## config.mk

```make
export PLATFORM = asap7
export DESIGN_NAME = uart_tx_drain
export DESIGN_NICKNAME = d
export VERILOG_FILES = /design/src/rtl/uart_tx_drain.sv
export SDC_FILE = /design/constraint.sdc
export NUM_CORES = 1
export LEC_CHECK = 0
export BUFFER_PORTS_ARGS = -buffer_cell BUFx2_ASAP7_75t_R
export CORE_MARGIN = 0.5
export CORE_UTILIZATION = 31
export CORNER = BC
export CTS_BUF_LIST = BUFx8_ASAP7_75t_R
export DETAILED_ROUTE_END_ITERATION = 6
export SETUP_SLACK_MARGIN = 2.0
export SLEW_MARGIN = 20
export SYNTH_ARGS = -nofsm -noshare
export SYNTH_HDL_FRONTEND = slang
export SYNTH_SLANG_ARGS = --single-unit
```

## constraint.sdc

```tcl
# times in ps, capacitances in fF
create_clock -name ck -period 270 [get_ports ck]
set_input_delay 40.5 -clock ck [delete_from_list [all_inputs] [get_ports ck]]
set_output_delay 40.5 -clock ck [all_outputs]
set_load 2 [all_outputs]
```

## src/rtl/uart_tx_drain.sv

```systemverilog
// FIFO drain: pops one word whenever the FIFO has data and sends it as a UART frame
// (start, NBITS data bits LSB-first, optional parity, one stop bit).
module uart_tx_drain #(
  parameter int unsigned NBITS   = 8,
  parameter int unsigned CLK_DIV = 868,
  parameter int unsigned PARITY  = 0
) (
  input  logic             ck,
  input  logic             rst_n,
  input  logic             en,
  input  logic             em,
  input  logic [NBITS-1:0] q_data,
  output logic             pp,
  output logic             tx,
  output logic             busy,
  output logic             done
);

  localparam int unsigned CW = (CLK_DIV > 1) ? $clog2(CLK_DIV) : 1;
  localparam int unsigned IW = (NBITS > 1) ? $clog2(NBITS) : 1;
  localparam logic [CW-1:0] CNT_MAX  = CW'(CLK_DIV - 1);
  localparam logic [IW-1:0] IDX_LAST = IW'(NBITS - 1);
  localparam bit HAS_PAR = (PARITY == 1) || (PARITY == 2);
  localparam bit ODD_PAR = (PARITY == 2);

  typedef enum logic [2:0] {
    S_IDLE, S_POP, S_WAIT, S_START, S_DATA, S_PAR, S_STOP
  } state_e;

  state_e           state_q, state_d;
  logic [CW-1:0]    cnt_q, cnt_d;
  logic [IW-1:0]    idx_q, idx_d;
  logic [NBITS-1:0] shift_q, shift_d;
  logic             par_q, par_d;
  logic             tx_q, tx_d;
  logic             pp_q, pp_d;
  logic             busy_q, busy_d;
  logic             done_q, done_d;
  logic             bit_end;

  // State and datapath registers
  always_ff @(posedge ck or negedge rst_n) begin
    if (!rst_n) begin
      state_q <= S_IDLE;
      cnt_q   <= '0;
      idx_q   <= '0;
      shift_q <= '0;
      par_q   <= 1'b0;
      tx_q    <= 1'b1;
      pp_q    <= 1'b0;
      busy_q  <= 1'b0;
      done_q  <= 1'b0;
    end else begin
      state_q <= state_d;
      cnt_q   <= cnt_d;
      idx_q   <= idx_d;
      shift_q <= shift_d;
      par_q   <= par_d;
      tx_q    <= tx_d;
      pp_q    <= pp_d;
      busy_q  <= busy_d;
      done_q  <= done_d;
    end
  end

  // Next-state and output logic
  always_comb begin
    state_d = state_q;
    cnt_d   = cnt_q;
    idx_d   = idx_q;
    shift_d = shift_q;
    par_d   = par_q;
    tx_d    = tx_q;
    pp_d    = 1'b0;
    bit_end = (cnt_q == '0);

    // Every serial bit, including stop, shares one reloading baud counter
    if (state_q == S_START || state_q == S_DATA || state_q == S_PAR || state_q == S_STOP) begin
      cnt_d = bit_end ? CNT_MAX : cnt_q - 1'b1;
    end

    case (state_q)
      S_IDLE: begin
        tx_d = 1'b1;
        if (en && !em) begin
          pp_d    = 1'b1;
          state_d = S_POP;
        end
      end
      S_POP: begin
        state_d = S_WAIT;
      end
      S_WAIT: begin
        shift_d = q_data;
        par_d   = ODD_PAR ? ~(^q_data) : ^q_data;
        tx_d    = 1'b0;
        cnt_d   = CNT_MAX;
        state_d = S_START;
      end
      S_START: begin
        if (bit_end) begin
          tx_d    = shift_q[0];
          idx_d   = '0;
          state_d = S_DATA;
        end
      end
      S_DATA: begin
        if (bit_end) begin
          shift_d = shift_q >> 1;
          if (idx_q == IDX_LAST) begin
            if (HAS_PAR) begin
              tx_d    = par_q;
              state_d = S_PAR;
            end else begin
              tx_d    = 1'b1;
              state_d = S_STOP;
            end
          end else begin
            idx_d = idx_q + 1'b1;
            tx_d  = shift_d[0];
          end
        end
      end
      S_PAR: begin
        if (bit_end) begin
          tx_d    = 1'b1;
          state_d = S_STOP;
        end
      end
      S_STOP: begin
        if (bit_end) begin
          tx_d    = 1'b1;
          state_d = S_IDLE;
        end
      end
      default: begin
        tx_d    = 1'b1;
        state_d = S_IDLE;
      end
    endcase

    busy_d = (state_d != S_IDLE);
    done_d = (state_d == S_STOP) && (cnt_d == '0);
  end

  assign pp   = pp_q;
  assign tx   = tx_q;
  assign busy = busy_q;
  assign done = done_q;

endmodule

```

==> out/qor.yml, run 1 <==
total_of_flip_flops_plus_latches_after_synthesis: 28
synth-async-reset-ratio_pct: 100.0
post_drt_via_cell_ratio: 5.953
syn-instance-count: 168
pre_cts_slack_ps: 36.97
post-cts-setup-buffer-count: 0
post-synth-top-area-cell: "DFFASRHQNx1_ASAP7_75t_R"
irDropWorstVdd_mv: 3.433
reg2regPathDepth: 6
core_region_area_um2: 76.52
seq_area_um2: 10.61
setup_ws_ps: 34.18
worstHoldPathType: "in2reg"
tritoncts_num_sinks: 28
areaGrowthSynthToFinish_pct: 18.56
worst_skew_pair.late_latency_ps: 35
final.fill_count: 371
power.density_nw_per_um2: 21050
syn_area_per_cell_um2: 0.1463
synth_seq_area_share_pct: 43.18
cts-root-buf: "BUFx8_ASAP7_75t_R"
critical_path_peak_fanout: 7
worst_endpoint_required_time_ps: 292
yosys.cell_types.count: 28
wl_final_um: 388
grt_overflow_total: 0
dieArea_um2: 98.09
chipHeight_um: 9.904
grt.total_usage_pct: 5.086
status: "finished clean"
io_buffer_count: 15
drv_cap: 0
postCtsHoldBufs: 0
routabilityCongestion: 0.5331
timing.final.setup_violations: 0
synth_warnings: 1
drc: 0
antenna-diode-count: 0
worst_hold_path_stage_count: 2
synth_area_leaders: "DFFASRHQNx1_ASAP7_75t_R (43%), AO21x1_ASAP7_75t_R (6.4%), NOR2x1_ASAP7_75t_R (5.7%)"
setup_repair_after_global_routing_missed_its_margin: "no"
via_count: 1631
drt-initial-drc-count: 61
critPathKind: "reg2reg"
p_leak_uw: 0.01447
detail-route-antenna-nets: 0
timing_max_transition_violations_final: 0
first_pass_grt_wire_length_um: 654
final.min_clock_period_ps: 235.8
drive_above_1_share_pct: 26.67
rows: 32
detail_route.first_pass.iterations: 2
grt_pass1_vias: 1444
worst-endpoint-arrival_ps: 258
ys_top_cells_by_count: "DFFASRHQNx1_ASAP7_75t_R (28), AO21x1_ASAP7_75t_R (18), NOR2x1_ASAP7_75t_R (16)"
clkSlewWorstSetupHoldPaths_ps: 15
synthesis.area_um2: 24.58
cts_repair_resized_insts: 0
post-synth-top-count-cell: "DFFASRHQNx1_ASAP7_75t_R"
max_clock_freq_mhz: 4241
clk_path_buf_depth: 2
cts_buffers: 3
ioPinCount: 16
tns_ps: 0
tightestPinTransition_ps: 97.29
post-dp-hpwl_um: 290.3
synth_top_area_share_pct: 43.18
initial_utilization_pct: 32.13
drt-wirelength-per-cell_um: 1.416
largest_net_degree_at_the_start_of_global_routing: 29
clock_tree_skew_after_final_layout_ps: 1.389
worstSetupStartpointType: "flop"
final_net_count: 223
slew-limit-headroom_pct: 69.60
number_of_h_tree_levels: 1
fp.dieW_um: 9.904
critical_path.endpoint_type: "flop"
hold_viol: 0
min_period_over_period_pct: 87.34
multi_input_logic_area_um2: 12.77
cts_tree: "built"
ys.flop_type: "DFFASRHQNx1_ASAP7_75t_R"
## kinds of logic (layout without fill, tap and decap cells)
family / Yosys count / count (layout) / synth area share (%)
compound gates: 43 / 43 / 18.56
xor+xnor: 8 / 8 / 5.219
buf+inv: 20 / 35 / 4.686
flops: 28 / 28 / 43.18
other cells: 1 / 28 / 0.1779
simple gates: 68 / 68 / 28.17
## final timing paths
kind,end,slack (ps),start
hold reg to reg,cnt_q[9],40,cnt_q[9]
min in group asynchronous,idx_q[2],18,rst_n
setup reg to reg,done,34,cnt_q[1]
max in group asynchronous,tx,215,rst_n
setup / recovery,done,34,cnt_q[1]
hold / removal,shift_q[7],16,q_data[7]
## placed cells by master (no fill, tap or decap), drive strengths merged
cell type,n
DFFASRHQN,28
TIEHI,28
BUF,23
AO21,18
NOR2,16
INV,12
NAND2,12
AND3,12
AND2,7
OAI21,7
OR3,6
OA21,6
AND5,6
OA211,5
XNOR2,5
AND4,3
OR2,3
AOI21,3
XOR2,3
AOI211,2
AO221,1
NOR3,1
AO22,1
OR5,1
OR4,1
## critical path, cell delays in order, from the launching register on
cell and delay [ps]:
DFFASRHQNx1_ASAP7_75t_R 59, AND5x2_ASAP7_75t_R 35, AND3x4_ASAP7_75t_R 24, AND5x2_ASAP7_75t_R 31, OA211x2_ASAP7_75t_R 20, AND4x1_ASAP7_75t_R 24
AND5x2_ASAP7_75t_R 29
## state kept, by name, indices dropped and copies added, names as in the netlist
name / cells
busy: 1
cnt_q: 10
pp: 1
tx: 1
state_q: 3
done: 1
idx_q: 3
shift_q: 8
## report_power, final
part / total, uW / internal [uW] / switching (uW)
clock: 116 / 67.3 / 48.8
sequential: 285 / 219 / 65.9
combinational: 213 / 129 / 84.0
total: 613 / 415 / 199
## area by class of cell
type / count / share of cell area (%)
clock buffer: 4 / 2.401
inverter: 12 / 1.801
multi-input combinational: 119 / 43.82
sequential: 28 / 36.42
tap: 64 / 6.403
tie: 28 / 4.202
timing repair buffer: 19 / 4.952
## per-stage QoR
stage | total power (uW) | area, um^2 | hold WS, ps | std cells | util, %
6_report | 613.5 | 29.15 | 16.27 | 274 | 38.09
5_1_grt | 633.0 | 29.15 | 15.60 | 274 | 38.09
4_1_cts | 616.5 | 29.15 | 16.25 | 274 | 38.09
3_5_place_dp | 501.3 | 28.45 | 39.98 | 270 | 37.18
3_3_place_gp | 500.6 | 28.45 | 40.88 | 270 | 37.18
2_1_floorplan | 471.6 | 25.76 | 14.71 | 195 | -
## routing by layer
| layer | vias to the layer above | wire, um | global-route usage, % | share of wire (%) |
|---|---|---|---|---|
| M1 | 639 | - | - | - |
| M3 | 58 | 186 | 9.462 | 48 |
| M5 | 0 | 7 | 1.550 | 1.8 |
| M7 | - | 0 | 0 | 0 |
| M2 | 925 | 171 | 12.74 | 44 |
| M4 | 9 | 22 | 1.243 | 5.7 |
| M6 | 0 | 0 | 0 | 0 |
(Power assumes the default switching activity.)
==> run 2: changes to the inputs <==
- RECOVER_POWER: default -> 50
==> run 2 against run 1 <==
Sequential power about the same. Flip-flop and latch count is the same. Critical path depth did not move. Clock skew unchanged. Clock power about the same. Register-to-register slack is essentially flat. Maximum frequency fell by 0.19%. Global-route usage unchanged. Non-clock buffer count unchanged. Worst setup slack worse by 0.44 ps. Largest power group unchanged. Highest routed layer unchanged.
==> out/qor.yml, run 2 (synthesis results as in run 1) <==
status: "finished clean"
worstHoldPathType: "in2reg"
wirelength_m2_um: 170
io_buffer_count: 15
cts-root-buf: "BUFx8_ASAP7_75t_R"
ioPinCount: 16
max_clock_freq_mhz: 4233
finish.cell_count_without_fillers: 274
power.density_nw_per_um2: 21060
route.m3.wl_um: 186
clk_path_buf_depth: 2
largest_register_ffs: 10
critPathKind: "reg2reg"
registers_with_the_most_flip_flops: "cnt_q (10), shift_q (8)"
initial_utilization_pct: 32.13
post-dp-hpwl_um: 290.3
p_leak_uw: 0.01442
setup_repair_after_global_routing_missed_its_margin: "no"
top_register: "cnt_q"
rows: 32
slew-limit-headroom_pct: 69.59
routabilityCongestion: 0.5331
worstSetupStartpointType: "flop"
cts_repair_resized_insts: 0
final_cell_mix: "DFFASRHQNx1_ASAP7_75t_R (28), TIEHIx1_ASAP7_75t_R (28), AO21x1_ASAP7_75t_R (18)"
drive_above_1_share_pct: 26.67
grt_pass1_vias: 1444
post_drt_via_cell_ratio: 5.953
chipHeight_um: 9.904
crit_chain: "BUFx2, INVx1, OR3x1, AND5x1, AND4x1, AND5x2"
final_net_count: 223
tns_ps: 0
detail-route-antenna-nets: 0
final.fill_count: 369
clock_tree_skew_after_final_layout_ps: 1.389
fp.dieW_um: 9.904
min_period_over_period_pct: 87.50
design_power_total_uw: 613.4
cp_slowest_stage_delay_ps: 49
timing.final.setup_violations: 0
timing.critical_path.depth: 6
reg2regPathDepth: 6
cts_tree: "built"
post-route-cell-area_um2: 29.13
antenna-diode-count: 0
via_count: 1631
hold_viol: 0
worst_skew_pair.late_latency_ps: 35
slowest_stage: "DFFASRHQNx1_ASAP7_75t_R"
dpl-instance-area_um2: 28.45
detail_route.first_pass.iterations: 2
critical_path.endpoint_type: "flop"
cts_buffers: 3
number_of_h_tree_levels: 1
place.detailed.instances: 270
clkSlewWorstSetupHoldPaths_ps: 15
critPathBufInv: 2
drt-initial-drc-count: 61
drc: 0
final.min_clock_period_ps: 236.3
postCtsHoldBufs: 0
post-cts-setup-buffer-count: 0
worst-endpoint-arrival_ps: 259
timing_max_transition_violations_final: 0
grt.total_usage_pct: 5.086
drv_cap: 0
worst_endpoint_required_time_ps: 293
cp_top_family: "simple AND/OR/NAND/NOR gates"
largest_net_degree_at_the_start_of_global_routing: 29
first_pass_grt_wire_length_um: 654
core_region_area_um2: 76.52
final_util_pct: 38.07
wl_final_um: 387
worst_hold_path_stage_count: 2
routed-wl-m4_um: 22
grt_overflow_total: 0
drt-wirelength-per-cell_um: 1.412
irDropWorstVdd_mv: 3.433
critical_path_peak_fanout: 15
areaGrowthSynthToFinish_pct: 18.50
tightestPinTransition_ps: 97.31
tritoncts_num_sinks: 28
dieArea_um2: 98.09
## run 2: changes by cell type in the layout (fill, tap and decap cells not counted)
cell               change
BUFx2_ASAP7_75t_R      +1
BUFx3_ASAP7_75t_R      -1
## run 2: area by class of cell
type | instances | area [um^2] | share of cell area [%]
Tap cell | 64 | 1.866 | 6.406
Tie cell | 28 | 1.225 | 4.204
Sequential cell | 28 | 10.61 | 36.44
Timing Repair Buffer | 19 | 1.429 | 4.905
Clock buffer | 4 | 0.6998 | 2.402
Inverter | 12 | 0.5249 | 1.802
Multi-Input combinational cell | 119 | 12.77 | 43.84
## run 2: final timing paths
| path | from | slack [ps] | to |
|---|---|---|---|
| worst min-delay path | q_data[7] | 16 | shift_q[7] |
| min in group asynchronous | rst_n | 18 | idx_q[2] |
| max in group asynchronous | rst_n | 215 | tx |
| worst min register to register | cnt_q[9] | 40 | cnt_q[9] |
| worst max-delay path | state_q[2] | 34 | done |
| worst max register to register | state_q[2] | 34 | done |
## run 2: metrics by stage
stage	worst slack (ps)	hold WS, ps
floorplan	42.08	14.71
global placement	39.26	40.88
detailed placement	36.97	39.98
CTS	34.76	16.25
global route	27.70	15.60
finish	33.74	16.27
## run 2: power by group
part,total (uW),internal [uW],switching (uW),leakage [uW]
Sequential,285,219,65.9,0.00320
Combinational,213,129,84.0,0.0106
Clock,116,67.3,48.8,0.000609
## run 2: worst register-to-register path: stages, from the launching register on
cell,delay (ps)
DFFASRHQNx1_ASAP7_75t_R,49
BUFx2_ASAP7_75t_R,32
INVx1_ASAP7_75t_R,30
OR3x1_ASAP7_75t_R,27
AND5x1_ASAP7_75t_R,33
AND4x1_ASAP7_75t_R,24
AND5x2_ASAP7_75t_R,29
## run 2: per-layer routing
metal,global-route usage (%),up-vias,part of all wire [%]
M3,9.462,58,48
M4,1.243,9,5.7
M7,0,-,0
M6,0,0,0
M1,-,639,-
M5,1.550,0,1.8
M2,12.74,925,44
==> run 3: changes to the inputs <==
- TNS_END_PERCENT: default -> 50
- clock period: 270 -> 260 ps (I/O delays scaled with it)
==> run 3 against run 2 <==
Global-route usage increased by 0.27 points. Non-clock buffer count increased by 3. Combinational power increased by 18%. Worst setup slack got worse by 9.5 ps. Cell area increased by 0.90%. Clock power increased by 4%. Sequential share of layout area decreased by 0.33 points. Utilization increased by 0.34 points. First-iteration DRC count increased by 1.6%. Maximum frequency increased by 0.19%.
==> out/qor.yml, run 3 (synthesis results as in run 1) <==
chipHeight_um: 9.904
drt-wirelength-per-cell_um: 1.473
global_route.usage.m4_pct: 1.036
wirelength_m2_um: 188
wl_final_um: 408
critical_path_peak_fanout: 15
worst_endpoint_required_time_ps: 283
largest_register_ffs: 10
critical_path.endpoint_type: "flop"
first_pass_grt_wire_length_um: 684
worst-endpoint-arrival_ps: 259
tightestPinTransition_ps: 95.25
cts_tree: "built"
post-cts-setup-buffer-count: 0
timing_max_transition_violations_final: 0
global_route.usage.m2_pct: 14.67
antenna-diode-count: 0
tns_ps: 0
registers_with_the_most_flip_flops: "cnt_q (10), shift_q (8)"
clock_tree_skew_after_final_layout_ps: 2.126
number_of_h_tree_levels: 1
dieArea_um2: 98.09
pre_cts_slack_ps: 34.90
io_buffer_count: 15
cts_buffers: 3
worstHoldPathType: "in2async"
power.switching_fraction_pct: 32.65
routed-wl-m4_um: 23
internal_power_uw: 441.8
via_count: 1645
final_cell_mix: "DFFASRHQNx1_ASAP7_75t_R (28), TIEHIx1_ASAP7_75t_R (28), AO21x1_ASAP7_75t_R (18)"
min_period_over_period_pct: 90.69
rows: 32
power.density_nw_per_um2: 22320
drive_above_1_share_pct: 27.70
grt_overflow_total: 0
setup_repair_after_global_routing_missed_its_margin: "no"
total_switching_power_uw: 214.2
drt-initial-drc-count: 62
routabilityCongestion: 0.5359
hold_viol: 0
areaGrowthSynthToFinish_pct: 19.57
multi_input_logic_area_um2: 12.77
final_net_count: 226
worst_skew_pair.late_latency_ps: 36
core_region_area_um2: 76.52
global_route.peak_usage_layer: "M2"
grt.m3_usage_pct: 9.334
clock_power_share_pct: 18.5
final.min_clock_period_ps: 235.8
grt.total_usage_pct: 5.353
clk_path_buf_depth: 2
ioPinCount: 16
cp_slowest_stage_delay_ps: 50
drv_cap: 0
share_comb_of_total_power_pct: 38.3
route.m3.wl_um: 189
irDropWorstVdd_mv: 4.370
postCtsHoldBufs: 0
critPathKind: "reg2reg"
final_util_pct: 38.41
tritoncts_num_sinks: 28
fp.dieW_um: 9.904
p_leak_uw: 0.01462
seq_power_share_pct: 43.2
detail_route.first_pass.iterations: 4
max_clock_freq_mhz: 4241
status: "finished clean"
post_drt_via_cell_ratio: 5.939
clkSlewWorstSetupHoldPaths_ps: 15
detail-route-antenna-nets: 0
slowest_stage: "DFFASRHQNx1_ASAP7_75t_R"
setup_ws_ps: 24.20
top_register: "cnt_q"
largest_net_degree_at_the_start_of_global_routing: 29
grt_pass1_vias: 1436
drc: 0
cts-root-buf: "BUFx8_ASAP7_75t_R"
final.fill_count: 386
worstSetupStartpointType: "flop"
timing.final.setup_violations: 0
initial_utilization_pct: 32.13
slew-limit-headroom_pct: 70.23
post-dp-hpwl_um: 308.6
cts_repair_resized_insts: 0
crit_chain: "BUFx2, INVx1, OR3x1, AND5x1, AND4x1, AND5x2"
seq_area_um2: 10.61
[run 3: power groups by stage]
stage          combinational (uW)  clock (uW)  sequential [uW]
3_5_place_dp                  251           0              287
4_1_cts                       252         122              284
3_3_place_gp                  251           0              288
2_1_floorplan                 199           0              291
6_report                      251         121              283
5_1_grt                       262         126              288
[run 3: metal layers]
metal	part of all wire (%)	up-vias
M1	-	645
M2	46	927
M3	46	66
M4	5.6	7
M5	1.5	0
M6	0	0
M7	0	-
[run 3: critical path, delay by kind of cell (launching register included)]
kind | cells | cell delay [ps]
flip-flops | 1 | 50
buffers and inverters | 2 | 61
AND/OR/NAND/NOR | 4 | 110
[run 3: final timing paths]
kind                         endpoint  slack (ps)  depth (start not counted)  startpoint
max                              done          24                          6  state_q[2]
min                          idx_q[0]          15                          1       rst_n
max reg2reg                      done          24                          6  state_q[2]
min reg2reg                  cnt_q[9]          41                          1    cnt_q[9]
max in group asynchronous          tx         207                          1       rst_n
min in group ck            shift_q[7]          16                          2   q_data[7]
[run 3: layout make-up]
type / count / share of cell area, %
inverter: 12 / 1.786
tie: 28 / 4.167
clock buffer: 4 / 2.381
tap: 64 / 6.349
timing repair buffer: 22 / 5.754
sequential: 28 / 36.11
multi-input combinational: 119 / 43.45
[run 3: through the flow]
step                      power (uW)  cells  instance area [um^2]  hold slack (ps)
after floorplan                489.7    195                 25.76            13.21
after global placement         538.1    273                 28.71            40.69
after detailed placement       538.4    273                 28.71            40.02
after CTS                      657.6    277                 29.41            16.78
after global routing           676.4    277                 29.39            16.80
final                          656.0    277                 29.39            14.83
